**src/rtl/weight_loader.sv**
```systemverilog
// Purpose: write side of the classifier parameter memories; loads W1, B1, W2, B2 in order from a byte stream.
// Latency: one cycle from byte acceptance to the registered memory write (wr_en), no bubble between regions.
// Backpressure: s_ready decoded from registered state only; s_valid gaps stall the counter with no write.
//
// Ports:
//   clk, rst          single rising-edge clock, asynchronous active-low reset
//   start, abort      one-cycle pulses; abort has priority and only acts while busy
//   s_valid/s_ready/s_data   8-bit input stream handshake
//   wr_en/wr_sel/wr_addr/wr_data   registered memory write port (sel: 0=W1 1=B1 2=W2 3=B2)
//   busy, done, loaded, err        load status (done is a one-cycle pulse, err is sticky)
//
// Optional feature: define WEIGHT_LOADER_CHECKSUM_EN to append a one-byte trailer
// that must make the modulo-256 sum of all payload bytes zero.
module weight_loader #(
    parameter int W1_DEPTH = 25088,
    parameter int B1_DEPTH = 32,
    parameter int W2_DEPTH = 320,
    parameter int B2_DEPTH = 10,
    parameter int ADDR_W   = 15
) (
    input  logic              clk,
    input  logic              rst,
    input  logic              start,
    input  logic              abort,
    input  logic              s_valid,
    output logic              s_ready,
    input  logic [7:0]        s_data,
    output logic              wr_en,
    output logic [1:0]        wr_sel,
    output logic [ADDR_W-1:0] wr_addr,
    output logic [7:0]        wr_data,
    output logic              busy,
    output logic              done,
    output logic              loaded,
    output logic              err
);

    localparam logic [2:0] ST_IDLE  = 3'd0;
    localparam logic [2:0] ST_LD_W1 = 3'd1;
    localparam logic [2:0] ST_LD_B1 = 3'd2;
    localparam logic [2:0] ST_LD_W2 = 3'd3;
    localparam logic [2:0] ST_LD_B2 = 3'd4;
    localparam logic [2:0] ST_CHK   = 3'd5;
    localparam logic [2:0] ST_FIN   = 3'd6;

    logic [2:0]        state_q, state_d;
    logic [ADDR_W-1:0] cnt_q, cnt_d;
    logic              loaded_q, loaded_d;
    logic              in_load;
    logic              payload;
    logic [1:0]        region_sel;
    logic [ADDR_W-1:0] last_addr;

`ifdef WEIGHT_LOADER_CHECKSUM_EN
    logic [7:0] sum_q, sum_d;
    logic [7:0] chk_sum;
    logic       err_q, err_d;
    assign chk_sum = sum_q + s_data;
    assign err     = err_q;
`else
    assign err = 1'b0;
`endif

    assign in_load = (state_q == ST_LD_W1) || (state_q == ST_LD_B1) ||
                     (state_q == ST_LD_W2) || (state_q == ST_LD_B2);
    // CHK never becomes the registered state when the checksum is compiled out.
    assign s_ready = in_load || (state_q == ST_CHK);
    assign busy    = s_ready;
    assign done    = (state_q == ST_FIN);
    assign loaded  = loaded_q;
    // Only payload bytes are written; the checksum trailer is consumed silently.
    assign payload = s_valid && in_load;

    always_comb begin
        region_sel = 2'd0;
        last_addr  = ADDR_W'(W1_DEPTH - 1);
        case (state_q)
            ST_LD_B1: begin region_sel = 2'd1; last_addr = ADDR_W'(B1_DEPTH - 1); end
            ST_LD_W2: begin region_sel = 2'd2; last_addr = ADDR_W'(W2_DEPTH - 1); end
            ST_LD_B2: begin region_sel = 2'd3; last_addr = ADDR_W'(B2_DEPTH - 1); end
            default:  begin region_sel = 2'd0; last_addr = ADDR_W'(W1_DEPTH - 1); end
        endcase
    end

    always_comb begin
        state_d  = state_q;
        cnt_d    = cnt_q;
        loaded_d = loaded_q;
`ifdef WEIGHT_LOADER_CHECKSUM_EN
        sum_d    = sum_q;
        err_d    = err_q;
`endif
        if (abort && busy) begin
            state_d  = ST_IDLE;
            cnt_d    = '0;
            loaded_d = 1'b0;
        end else begin
            case (state_q)
                ST_IDLE: begin
                    // abort in the same cycle as start suppresses the start
                    if (start && !abort) begin
                        state_d  = ST_LD_W1;
                        cnt_d    = '0;
                        loaded_d = 1'b0;
`ifdef WEIGHT_LOADER_CHECKSUM_EN
                        sum_d    = 8'd0;
                        err_d    = 1'b0;
`endif
                    end
                end
                ST_LD_W1, ST_LD_B1, ST_LD_W2, ST_LD_B2: begin
                    if (s_valid) begin
`ifdef WEIGHT_LOADER_CHECKSUM_EN
                        sum_d = sum_q + s_data;
`endif
                        if (cnt_q == last_addr) begin
                            cnt_d = '0;
                            case (state_q)
                                ST_LD_W1: state_d = ST_LD_B1;
                                ST_LD_B1: state_d = ST_LD_W2;
                                ST_LD_W2: state_d = ST_LD_B2;
                                default: begin
`ifdef WEIGHT_LOADER_CHECKSUM_EN
                                    state_d = ST_CHK;
`else
                                    state_d  = ST_FIN;
                                    loaded_d = 1'b1;
`endif
                                end
                            endcase
                        end else begin
                            cnt_d = cnt_q + ADDR_W'(1);
                        end
                    end
                end
`ifdef WEIGHT_LOADER_CHECKSUM_EN
                ST_CHK: begin
                    if (s_valid) begin
                        if (chk_sum == 8'd0) begin
                            state_d  = ST_FIN;
                            loaded_d = 1'b1;
                        end else begin
                            state_d  = ST_IDLE;
                            loaded_d = 1'b0;
                            err_d    = 1'b1;
                        end
                    end
                end
`endif
                ST_FIN:  state_d = ST_IDLE;
                default: state_d = ST_IDLE;
            endcase
        end
    end

    always_ff @(posedge clk or negedge rst) begin
        if (!rst) begin
            state_q  <= ST_IDLE;
            cnt_q    <= '0;
            loaded_q <= 1'b0;
            wr_en    <= 1'b0;
            wr_sel   <= 2'd0;
            wr_addr  <= '0;
            wr_data  <= 8'd0;
        end else begin
            state_q  <= state_d;
            cnt_q    <= cnt_d;
            loaded_q <= loaded_d;
            // A byte accepted on the same edge as abort is still written.
            wr_en    <= payload;
            if (payload) begin
                wr_sel  <= region_sel;
                wr_addr <= cnt_q;
                wr_data <= s_data;
            end
        end
    end

`ifdef WEIGHT_LOADER_CHECKSUM_EN
    always_ff @(posedge clk or negedge rst) begin
        if (!rst) begin
            sum_q <= 8'd0;
            err_q <= 1'b0;
        end else begin
            sum_q <= sum_d;
            err_q <= err_d;
        end
    end
`endif

endmodule

```
**config.mk**
```make
export PLATFORM = ihp-sg13g2
export DESIGN_NAME = weight_loader
export DESIGN_NICKNAME = d
export VERILOG_FILES = /design/src/rtl/weight_loader.sv
export SDC_FILE = /design/constraint.sdc
export NUM_CORES = 1
export LEC_CHECK = 0
export ABC_CLOCK_PERIOD_IN_PS = 1320
export CORE_ASPECT_RATIO = 0.5
export CORE_MARGIN = 25
export CORE_UTILIZATION = 50
export DETAILED_ROUTE_END_ITERATION = 16
export DONT_BUFFER_PORTS = 1
export HOLD_SLACK_MARGIN = 0.08
export PLACE_DENSITY = 0.7
export SLEW_MARGIN = 20
export SYNTH_ARGS = -nofsm -noshare
export SYNTH_HDL_FRONTEND = slang
export SYNTH_SLANG_ARGS = --single-unit
```
**constraint.sdc**
```tcl
create_clock -name clk -period 1.32 [get_ports clk]
set_clock_uncertainty 0.1 [all_clocks]
set_input_delay 0.264 -clock clk [delete_from_list [all_inputs] [get_ports clk]]
set_output_delay 0.264 -clock clk [all_outputs]
set_load 0.01 [all_outputs]
```
# Yosys cells after proc, flatten, opt, wreduce, memory -nomap -nowiden
# Index checks and enable logic that the tools add are counted.
classes:
  n_eq_ne: 11
  mux: 19
  n_reduce_logical: 15
  add_sub_neg: 1
ops:
  columns: ["operator", "count"]
  rows:
  - ["$mux 15", 4]
  - ["$pmux 15 s3", 1]
  - ["$pmux 15 s2", 1]
  - ["$add 15x1->15 const B", 1]
  - ["$eq 15x15->1", 1]
  - ["$mux 3", 4]
  - ["$ne 3x3->1 const B", 4]
  - ["$eq 3x3->1 const B", 3]
  - ["$pmux 3 s3", 1]
  - ["$eq 3x2->1 const B", 2]
  - ["$pmux 2 s3", 1]
  - ["$pmux 3 s2", 1]
  - ["$reduce_and 3->1", 2]
  - ["$mux 1", 5]
  - ["$reduce_and 5->1", 1]
  - ["$logic_or 1x1->1", 4]
  - ["$reduce_or 4->1", 1]
  - ["$eq 3x1->1 const B", 1]
  - ["$logic_and 1x1->1", 3]
  - ["$logic_not 3->1", 1]
  - ["$reduce_bool 3->1", 1]
  - ["$reduce_or 3->1", 1]
  - ["$pmux 1 s2", 1]
  - ["$logic_not 1->1", 1]
word_totals:
  reg_bits: 45
  wordCells: 53

# Depth between registers and ports, before layout
# Gate-level depths: netlist (run 1).
logic_depth:
  ltp_word: 8
  depth_mapped: 9
  mapped_depth_nobuf: 6

# Least setup slack after synthesis (run 1)
# Ideal clock, no wire load.
synth_timing:
  path_kind: "in2reg"
  startpoint: "input port abort"
  endpoint: "register cnt_q[11]"
  setup_ns: 0.122
  t_arrival_ns: 1.186
  n_path_buf: 2
  slack_ns: -0.088
  path_stages: 8
  cell_sequence: "buf_8 > nor2b_1 > nor3_1 > a21oi_1 > nand4_1 > buf_4 > nor3_1 > mux2_1"
synth_via:
  elab_chain_cells: 4
synth_lines:
  columns: ["item", "line", "text"]
  rows:
  - ["start, declared", "24", "input logic abort,"]
  - ["$logic_not 1->1", "101", "if (start && !abort) begin"]
  - ["$logic_and 1x1->1", "101", null]
  - ["$ne 3x3->1 (no source line)", null, null]
  - ["$reduce_and 3->1 (no source line)", null, null]
  - ["end signal, assigned", "167", "cnt_q <= cnt_d;"]
  - ["end, declared", "47", "logic [ADDR_W-1:0] cnt_q, cnt_d;"]
# Parallel ways exist; a longest one is shown, timed or not.
# A chain may end at the register's enable or synchronous reset.

# Final worst setup path (run 1)
layout_timing:
  startpoint: "register state_q[1]"
  endpoint: "register cnt_q[1]"
layout_via:
  elab_chain_cells: 8
layout_lines:
  columns: ["item", "line", "text"]
  rows:
  - ["start, declared", "46", "logic [2:0] state_q, state_d;"]
  - ["start signal, assigned", "166", "state_q <= state_d;"]
  - ["parallel branches: the longest is 8 deep, another holds $pmux 15 s3", null, null]
# Parallel ways; which one is timed is not known. The select of a mux whose other input is x is not followed.

==> out/metrics.csv, run 1 <==
metric,value,unit
worstSetupPathType,reg -> reg,
cp-end-kind,flop,
grt_use_total,5.86,%
cts_tree,built,
maxCapViolCount,0,
setup.worst_path.start,state_q[1]$_DFFE_PN0P_,
ys_types,30,
critPathMaxFanout,7,
via_per_inst,6.33,
hold_path.class,in -> reg,
rows,16,
whs,0.0955,ns
synth_area_per_cell,17.9,sq um
pre_cts_ws,-0.0947,ns
grt_max_degree,25,
dieArea,20700,sq um
layout_commonest_cell,buf_1,
post-route-drc-count,0,
io_buffers,0,
syn_inst,236,
h-tree-depth,3,
post_dp_cell_area,4560,sq um
layout_common_cells,"buf_1 (64), dfrbpq_1 (42), mux2_1 (26), o21ai_1 (20), nand2_1 (19)",
synth_area,4230,sq um
wirelength,8950,um
stdcell_area,5270,sq um
layout_setup_ws,-0.0762,ns
fillerInstances,366,
cp-endpoint,cnt_q[1]$_DFFE_PN0P_,
initial_core_util,54.0,%
numCtsBuffers,9,
vias,2075,
grt_pass1_vias,2116,
cts_buffer_depth,2,
final_util,67.2,%
final_max_slew_viol_count,0,
rsz0062_at_grt,true,
insertedDiodeCount,0,
dr.pass1.iters,4,
setup_viol,34,
grt-ovfl-total,0,
drive_gt1_share,13.7,%
yosysSeqAreaShare,52.1,%
yosysWarnings,1,
drtAntennaViolNets,0,
timing.rr.start,state_q[1]$_DFFE_PN0P_,
wl_per_cell,27.3,um
cp.arrival,1.41,ns
place_hpwl,6320,um
synth_seq_cells,45,
dieWidth,180,um
core-area,7840,sq um
grt_pass1_wl,13800,um
drt_iter0_markers,123,
fp.dieH,115,um
hold_viol,0,
violations,negative setup slack,
io_pins,44,
tap_cells,0,
critPathRequiredTime,1.33,ns
drv_fanout,0,
fin_nets,340,
slew_headroom,89.2,%
outcome,finished with violations,
clock_latency,0.23,ns
timing.rr.end,cnt_q[1]$_DFFE_PN0P_,
power_density,728,nW/um^2
worstMarginPinSlew,0.270,ns
grt_antenna_before_repair,0,
path_clk_slew,0.05,ns
r2r_slack,-0.08,ns
syn_nets,249,
worstRegToRegCells,7,
fmax,0.716,GHz
routabilityCongestion,0.499,
cts_root_buf,buf_4,
cts_sinks,45,
finalCritPeriodShare,106,%
p_leak,196,nW
cp-start-kind,flop,
vdd_drop_max,6350,uV
layout_min_cycle_time,1.40,ns
syn2layout_area_growth,24.4,%
p_total,0.00384,W
==> power by group <==
part / switching, W / internal (W)
clock network: 0.000311 / 0.000258
registers: 0.000154 / 0.00216
logic: 0.000448 / 0.000503
==> how the worst min path moves through the flow <==
stage | slack [ns] | to | startpoint | cells past startpoint
2_1_floorplan | 0.19 | loaded$_DFFE_PN0P_ | loaded$_DFFE_PN0P_ | 2
3_3_place_gp | 0.21 | wr_addr[9]$_DFFE_PN0P_ | wr_addr[9]$_DFFE_PN0P_ | 2
3_5_place_dp | 0.22 | wr_addr[9]$_DFFE_PN0P_ | wr_addr[9]$_DFFE_PN0P_ | 2
4_1_cts | 0.08 | wr_sel[1]$_DFFE_PN0P_ | s_valid | 2
5_1_grt | 0.09 | wr_sel[1]$_DFFE_PN0P_ | s_valid | 2
6_report | 0.1 | wr_sel[1]$_DFFE_PN0P_ | s_valid | 2
==> cell families after synthesis <==
| group | synth area share, % |
|---|---|
| flops | 52.1 |
| mux | 11.1 |
| compound gates | 9.56 |
| xor+xnor | 1.71 |
| simple gates | 20.4 |
| other cells | 0.171 |
| buf+inv | 4.93 |
==> critical path: stages, from the launching register on <==
cell	delay, ns
dfrbpq_2	0.23
xnor2_1	0.15
or4_1	0.18
o21ai_1	0.06
nand3_1	0.16
a221oi_1	0.18
buf_2	0.16
nor2_1	0.05
==> metal layers <==
metal   global-route usage, %  wire length [um]  up-vias
Metal5                      0                 0        -
Metal4                 0.0227               143        0
Metal3                   10.4              4490       47
Metal2                   13.4              4310      981
Metal1                      -                 -     1047
==> sequential cells by signal (all words and copies together) (netlist names) <==
register and count:
wr_data 8, loaded 1, state_q 3, cnt_q 15
wr_sel 2, wr_addr 15, wr_en 1
==> cells in the mapped netlist <==
| cell | n | area, sq um |
|---|---|---|
| a21oi_1 | 14 | 127 |
| or2_1 | 3 | 27.2 |
| xor2_1 | 2 | 29.0 |
| buf_2 | 5 | 45.4 |
| nor2b_1 | 4 | 36.3 |
| or4_1 | 1 | 14.5 |
| o21ai_1 | 20 | 181 |
| buf_8 | 3 | 70.8 |
| and4_1 | 3 | 43.5 |
| a221oi_1 | 1 | 14.5 |
| nand4_1 | 5 | 54.4 |
| a22oi_1 | 4 | 43.4 |
| buf_4 | 1 | 14.5 |
| nand2_1 | 20 | 145 |
| nor4_1 | 3 | 32.7 |
| nand3_1 | 10 | 90.7 |
| nor2_1 | 19 | 138 |
| or3_1 | 3 | 38.1 |
| inv_1 | 9 | 49.0 |
| mux2_1 | 26 | 472 |
| nor3_1 | 7 | 63.5 |
| and3_1 | 3 | 38.1 |
| nand2b_1 | 4 | 36.3 |
| and2_1 | 6 | 54.4 |
| dfrbpq_1 | 45 | 2200 |
| xnor2_1 | 3 | 43.5 |
| buf_1 | 4 | 29.0 |
| tielo | 1 | 7.26 |
| nand3b_1 | 4 | 50.8 |
| a21o_1 | 3 | 38.1 |
==> layout make-up <==
cell class | count | area, sq um | area share (%)
flip-flops and latches | 45 | 2210 | 42.0
multi-input cells | 168 | 1900 | 36.1
inverters | 9 | 49.0 | 0.930
clock inverters | 3 | 16.3 | 0.310
clock buffers | 9 | 131 | 2.48
tie cells | 1 | 7.26 | 0.138
repair buffers | 93 | 951 | 18.1
==> metrics by stage <==
stage	TNS (ns)	instances
floorplan	-0.0580	236
global placement	-0.366	281
detailed placement	-1.03	281
CTS	-0.355	309
global route	-4.25	328
finish	-1.16	328
==> repair_timing <==
action                                 4_1_cts  5_1_grt
gates resized for setup                     14       19
endpoints found under the hold margin       31        0
pin swaps                                    8       14
hold buffers                                12        0
setup endpoints to repair                   32       35
setup buffers                                5       13
Power figures use the tool's default switching activity.
==> run 2, diff against run 1 <==
- PLACE_DENSITY: 0.7 -> not set
- PLACE_DENSITY_LB_ADDON: not set -> 0.05
==> run 2 against run 1 <==
  * The flow finishes with violations (max-fanout violations, negative setup slack)
  * Setup slack got worse by 0.0046 ns
  * First-iteration DRC count increased by 12%
  * Routed wire length is 3.5% lower
  * Critical path type unchanged
  * Critical endpoint is now cnt_q[8]$_DFFE_PN0P_
  * Highest routed layer unchanged
==> out/metrics.csv, run 2 (same netlist as run 1, synthesis figures left out) <==
metric,value,unit,change
outcome,finished with violations,,
violations,"max-fanout violations, negative setup slack",,
hold_viol,0,,unchanged
cp.arrival,1.42,ns,about the same
numCtsBuffers,9,,unchanged
cts_tree,built,,
dr.pass1.iters,4,,unchanged
wl_per_cell,26.9,um,-1.4%
timing.rr.end,cnt_q[8]$_DFFE_PN0P_,,
cp-start-kind,flop,,
worstSetupPathType,reg -> reg,,
post_dp_cell_area,4660,sq um,+2.1%
grt_pass1_wl,13500,um,-1.6%
drt_iter0_markers,138,,+12%
hold_path_end,wr_sel[1]$_DFFE_PN0P_,,
p_leak,203,nW,+3.6%
routabilityCongestion,0.526,,+5.4%
cpLargestDelayFamily,simple AND/OR/NAND/NOR gates,,
final_max_slew_viol_count,0,,unchanged
path_clk_slew,0.05,ns,about the same
layout_min_cycle_time,1.40,ns,+0.00462 ns
hold_start,s_valid,,
slew_headroom,88.6,%,-0.59 points
critPathSlowestCell,dfrbpq_2,,
hold_path.class,in -> reg,,
r2r_slack,-0.08,ns,about the same
place_hpwl,6270,um,-0.82%
setup_viol,36,,+5.9%
fillerInstances,353,,-3.6%
final_util,66.1,%,-1.1 points
rows,16,,unchanged
timing.rr.start,state_q[1]$_DFFE_PN0P_,,
dieWidth,180,um,unchanged
initial_core_util,54.0,%,unchanged
drive_gt1_share,15.9,%,+2.2 points
drtAntennaViolNets,0,,unchanged
tap_cells,0,,unchanged
via_per_inst,6.09,,-3.7%
post-route-drc-count,0,,unchanged
top_layer_used,Metal4,,
finalCritPeriodShare,106,%,+0.35 points
stdcell_area,5180,sq um,-1.6%
cts_sinks,45,,unchanged
wl_metal3,4550,um,+1.2%
vdd_drop_max,7420,uV,+17%
vias,1956,,-5.7%
grt_pass1_vias,2048,,-3.2%
io_pins,44,,unchanged
clock_latency,0.23,ns,about the same
crit_buf_inv,3,,+2
critPathMaxStageDelay,0.22,ns,about the same
worstRegToRegCells,9,,+2
core-area,7840,sq um,unchanged
cts_root_buf,buf_4,,
io_buffers,0,,unchanged
layout_setup_ws,-0.0808,ns,-0.00462 ns
whs,0.0950,ns,-0.000502 ns
grt-ovfl-total,0,,unchanged
fp.dieH,115,um,unchanged
cp_cell_sequence,buf_2 > or2_1 > a22oi_1 > or2_1 > nand4_1 > buf_4 > buf_2 > or3_1 > a21oi_1,,
critPathRequiredTime,1.33,ns,about the same
cp-end-kind,flop,,
dieArea,20700,sq um,unchanged
holdPathStages,2,,unchanged
h-tree-depth,3,,unchanged
fmax,0.714,GHz,-0.33%
grt_antenna_before_repair,0,,unchanged
multiInputGateArea,1910,sq um,about the same
power_density,728,nW/um^2,about the same
worstMarginPinSlew,0.285,ns,+0.0149 ns
maxCapViolCount,0,,unchanged
top_regs,"cnt_q (15), wr_addr (15), wr_data (8)",,
wl_metal2,3870,um,-10%
syn2layout_area_growth,22.5,%,
dr_wl_metal4,218,um,+52%
cts_buffer_depth,2,,unchanged
layout_common_cells,"buf_1 (56), dfrbpq_1 (42), mux2_1 (26), o21ai_1 (20)",,
rsz0062_at_grt,true,,
grt_use_total,5.81,%,-0.048 points
drv_fanout,2,,+2
layout_commonest_cell,buf_1,,
critPathMaxFanout,7,,unchanged
fin_nets,333,,-2.1%
grt_max_degree,46,,+84%
wirelength,8630,um,-3.5%
seqCellArea,2210,sq um,unchanged
insertedDiodeCount,0,,unchanged
[run 2: cell count changes in the layout (fill, tap and decap cells not counted), sizes merged]
| cell | change |
|---|---|
| buf | -6 |
| dlygate4sd3 | -1 |
[run 2: through the flow]
step	power, W	setup TNS (ns)	std cells	setup WS [ns]
floorplan	0.00281	-0.0580	236	-0.0194
global placement	0.00312	-0.691	289	-0.0886
detailed placement	0.00313	-1.54	289	-0.0913
CTS	0.00374	-0.410	315	-0.0322
global route	0.00395	-3.63	321	-0.153
finish	0.00377	-1.36	321	-0.0808
[run 2: report_power, final]
part / switching (W) / total [W] / internal (W)
Sequential: 0.000155 / 0.00232 / 0.00216
Combinational: 0.000429 / 0.000888 / 0.000459
Clock: 0.000310 / 0.000568 / 0.000258
Total: 0.000894 / 0.00377 / 0.00288
[run 2: worst reg2reg max path: stages, from the launching register on]
cell	delay [ns]
dfrbpq_2	0.22
buf_2	0.09
or2_1	0.10
a22oi_1	0.13
or2_1	0.13
nand4_1	0.11
buf_4	0.13
buf_2	0.08
or3_1	0.13
a21oi_1	0.07
[run 2: routing by layer]
metal,GRT usage [%],up-vias
Metal3,10.8,57
Metal5,0,-
Metal4,0,0
Metal1,-,1034
Metal2,12.7,865
[run 2: worst max-delay path by stage]
stage | start | to | depth (start not counted)
2_1_floorplan | state_q[2]$_DFFE_PN0P_ | cnt_q[10]$_DFFE_PN0P_ | 9
3_3_place_gp | state_q[1]$_DFFE_PN0P_ | cnt_q[10]$_DFFE_PN0P_ | 8
3_5_place_dp | state_q[1]$_DFFE_PN0P_ | cnt_q[10]$_DFFE_PN0P_ | 8
4_1_cts | state_q[1]$_DFFE_PN0P_ | state_q[1]$_DFFE_PN0P_ | 8
5_1_grt | state_q[1]$_DFFE_PN0P_ | cnt_q[14]$_DFFE_PN0P_ | 8
6_report | state_q[1]$_DFFE_PN0P_ | cnt_q[8]$_DFFE_PN0P_ | 9
[run 2: what timing repair did]
item	4_1_cts	5_1_grt
hold buffers	10	2
endpoints found under the setup margin	37	43
resized for setup	9	17
pin swaps	7	14
setup buffers	5	4
hold endpoints to repair	46	10
[run 2: final cells by class]
| class | count | area share, % |
|---|---|---|
| repair buffers | 86 | 16.7 |
| clock inverters | 3 | 0.315 |
| flip-flops and latches | 45 | 42.6 |
| clock buffers | 9 | 2.52 |
| multi-input cells | 168 | 36.8 |
| inverters | 9 | 0.945 |
| tie cells | 1 | 0.140 |
==> run 3, diff against run 2 <==
- SETUP_SLACK_MARGIN: not set -> 0.5
==> run 3 against run 2 <==
  * The flow finishes with violations (negative setup slack)
  * First-iteration DRC count rose by 17%
  * Utilization rose by 2.5 points
  * Fmax increased by 0.28%
  * Critical path type unchanged
==> out/metrics.csv, run 3 (same netlist as run 1, synthesis figures left out) <==
metric,value,unit,change
fillerInstances,369,,+4.5%
drt_iter0_markers,162,,+17%
routabilityCongestion,0.522,,-0.84%
worstSetupPathType,reg -> reg,,
wl_per_cell,26.9,um,+0.17%
drv_fanout,0,,-2
grt_pass1_wl,13700,um,+1.6%
violations,negative setup slack,,
dieArea,20700,sq um,unchanged
cts_root_buf,buf_4,,
drive_gt1_share,27.6,%,+12 points
io_buffers,0,,unchanged
h-tree-depth,3,,unchanged
pre_cts_ws,-0.0849,ns,+0.00644 ns
finalCritPeriodShare,106,%,-0.29 points
layout_common_cells,"buf_1 (55), dfrbpq_2 (33), mux2_1 (26), o21ai_1 (20)",,
dp_cells,279,,-3.5%
hold_viol,0,,unchanged
top_regs,"cnt_q (15), wr_addr (15), wr_data (8)",,
grt_max_degree,46,,unchanged
cts_tree,built,,
cts_buffer_depth,2,,unchanged
cts_sinks,45,,unchanged
path_clk_slew,0.05,ns,about the same
dr.pass1.iters,4,,unchanged
grt_antenna_before_repair,0,,unchanged
fp.dieH,115,um,unchanged
via_per_inst,6.24,,+2.4%
numCtsBuffers,9,,unchanged
maxCapViolCount,0,,unchanged
final_max_slew_viol_count,0,,unchanged
syn2layout_area_growth,27.1,%,
critPathRequiredTime,1.32,ns,about the same
place_hpwl,6190,um,-1.2%
vdd_drop_max,7200,uV,-3.0%
slew_headroom,89.3,%,+0.72 points
layout_setup_ws,-0.0769,ns,+0.00389 ns
drtAntennaViolNets,0,,unchanged
hold_buffers,10,,unchanged
grt-ovfl-total,0,,unchanged
final_util,68.7,%,+2.5 points
fmax,0.716,GHz,+0.28%
hold_path.class,in -> async,,
dieWidth,180,um,unchanged
whs,0.0289,ns,-0.0661 ns
critPathMaxFanout,3,,-4
outcome,finished with violations,,
core-area,7840,sq um,unchanged
layout_min_cycle_time,1.40,ns,-0.00389 ns
rsz0062_at_grt,true,,
worstMarginPinSlew,0.267,ns,-0.0180 ns
insertedDiodeCount,0,,unchanged
clock_latency,0.23,ns,about the same
grt_use_total,5.93,%,+0.11 points
p_leak,191,nW,-6.1%
layout_commonest_cell,buf_1,,
post-route-drc-count,0,,unchanged
cp-end-kind,flop,,
rows,16,,unchanged
io_pins,44,,unchanged
cp-start-kind,flop,,
fin_nets,334,,+0.30%
wirelength,8780,um,+1.7%
power_density,727,nW/um^2,-0.14%
finalNonFillerCells,326,,+1.6%
fin_setup_tns,-0.711,ns,+0.652 ns
grt_pass1_vias,2105,,+2.8%
tap_cells,0,,unchanged
setup_viol,13,,-64%
initial_core_util,54.0,%,unchanged
vias,2035,,+4.0%
cp.arrival,1.40,ns,-0.02 ns
## run 3: changes by cell type in the layout (fill, tap and decap cells not counted), moves of 2 or more
cell,change
buf_16,+2
buf_2,+6
buf_4,-4
buf_8,+3
dfrbpq_1,-30
dfrbpq_2,+30
nor2_1,-2
nor2_2,+2
## run 3: path summary, 6_finish.rpt
path,slack [ns],endpoint,cells after the start,from
min in group clk,0.10,wr_sel[1]$_DFFE_PN0P_,2,s_valid
min,0.03,cnt_q[3]$_DFFE_PN0P_,0,rst
max in group asynchronous,1.05,wr_data[0]$_DFFE_PN0P_,0,rst
max reg2reg,-0.08,state_q[2]$_DFFE_PN0P_,9,cnt_q[9]$_DFFE_PN0P_
max,-0.08,state_q[2]$_DFFE_PN0P_,9,cnt_q[9]$_DFFE_PN0P_
min reg2reg,0.21,wr_addr[9]$_DFFE_PN0P_,2,wr_addr[9]$_DFFE_PN0P_
## run 3: where the power goes
part           internal [W]  switching (W)
Sequential          0.00220       0.000148
Combinational      0.000521       0.000432
Clock              0.000292       0.000316
## run 3: metrics by stage
step                cell area, sq um  power [W]
global placement                4550    0.00306
CTS                             5230    0.00391
floorplan                       4400    0.00293
global route                    5380    0.00410
finish                          5380    0.00391
detailed placement              4550    0.00308
## run 3: what timing repair did
item                                   in CTS  in global routing
endpoints found under the hold margin      33                 45
setup endpoints to repair                  74                 75
gates resized for setup                    57                 21
pin swaps                                  17                 20
setup buffers                              11                 10
## run 3: cell type report
cell class,instances,area (sq um),share of cell area (%)
inverter,9,54.4,1.01
clock inverter,3,16.3,0.303
timing repair buffer,87,971,18.0
clock buffer,13,160,2.97
multi-input combinational,168,1910,35.5
tie,1,7.26,0.135
sequential,45,2260,42.1
## run 3: worst max-delay path: stages (launching register included)
cell and delay, ns:
dfrbpq_1 0.19, nor4_2 0.16, buf_2 0.11, nand3_1 0.11, a21oi_2 0.09, buf_1 0.08
buf_2 0.08, and3_2 0.17, nand3_1 0.10, a21oi_1 0.08
## run 3: per-layer routing
metal | wire [um] | track usage [%] | up-vias
Metal5 | 20 | 0 | -
Metal1 | - | - | 1039
Metal3 | 4390 | 10.7 | 58
Metal4 | 352 | 0 | 2
Metal2 | 4010 | 13.3 | 936
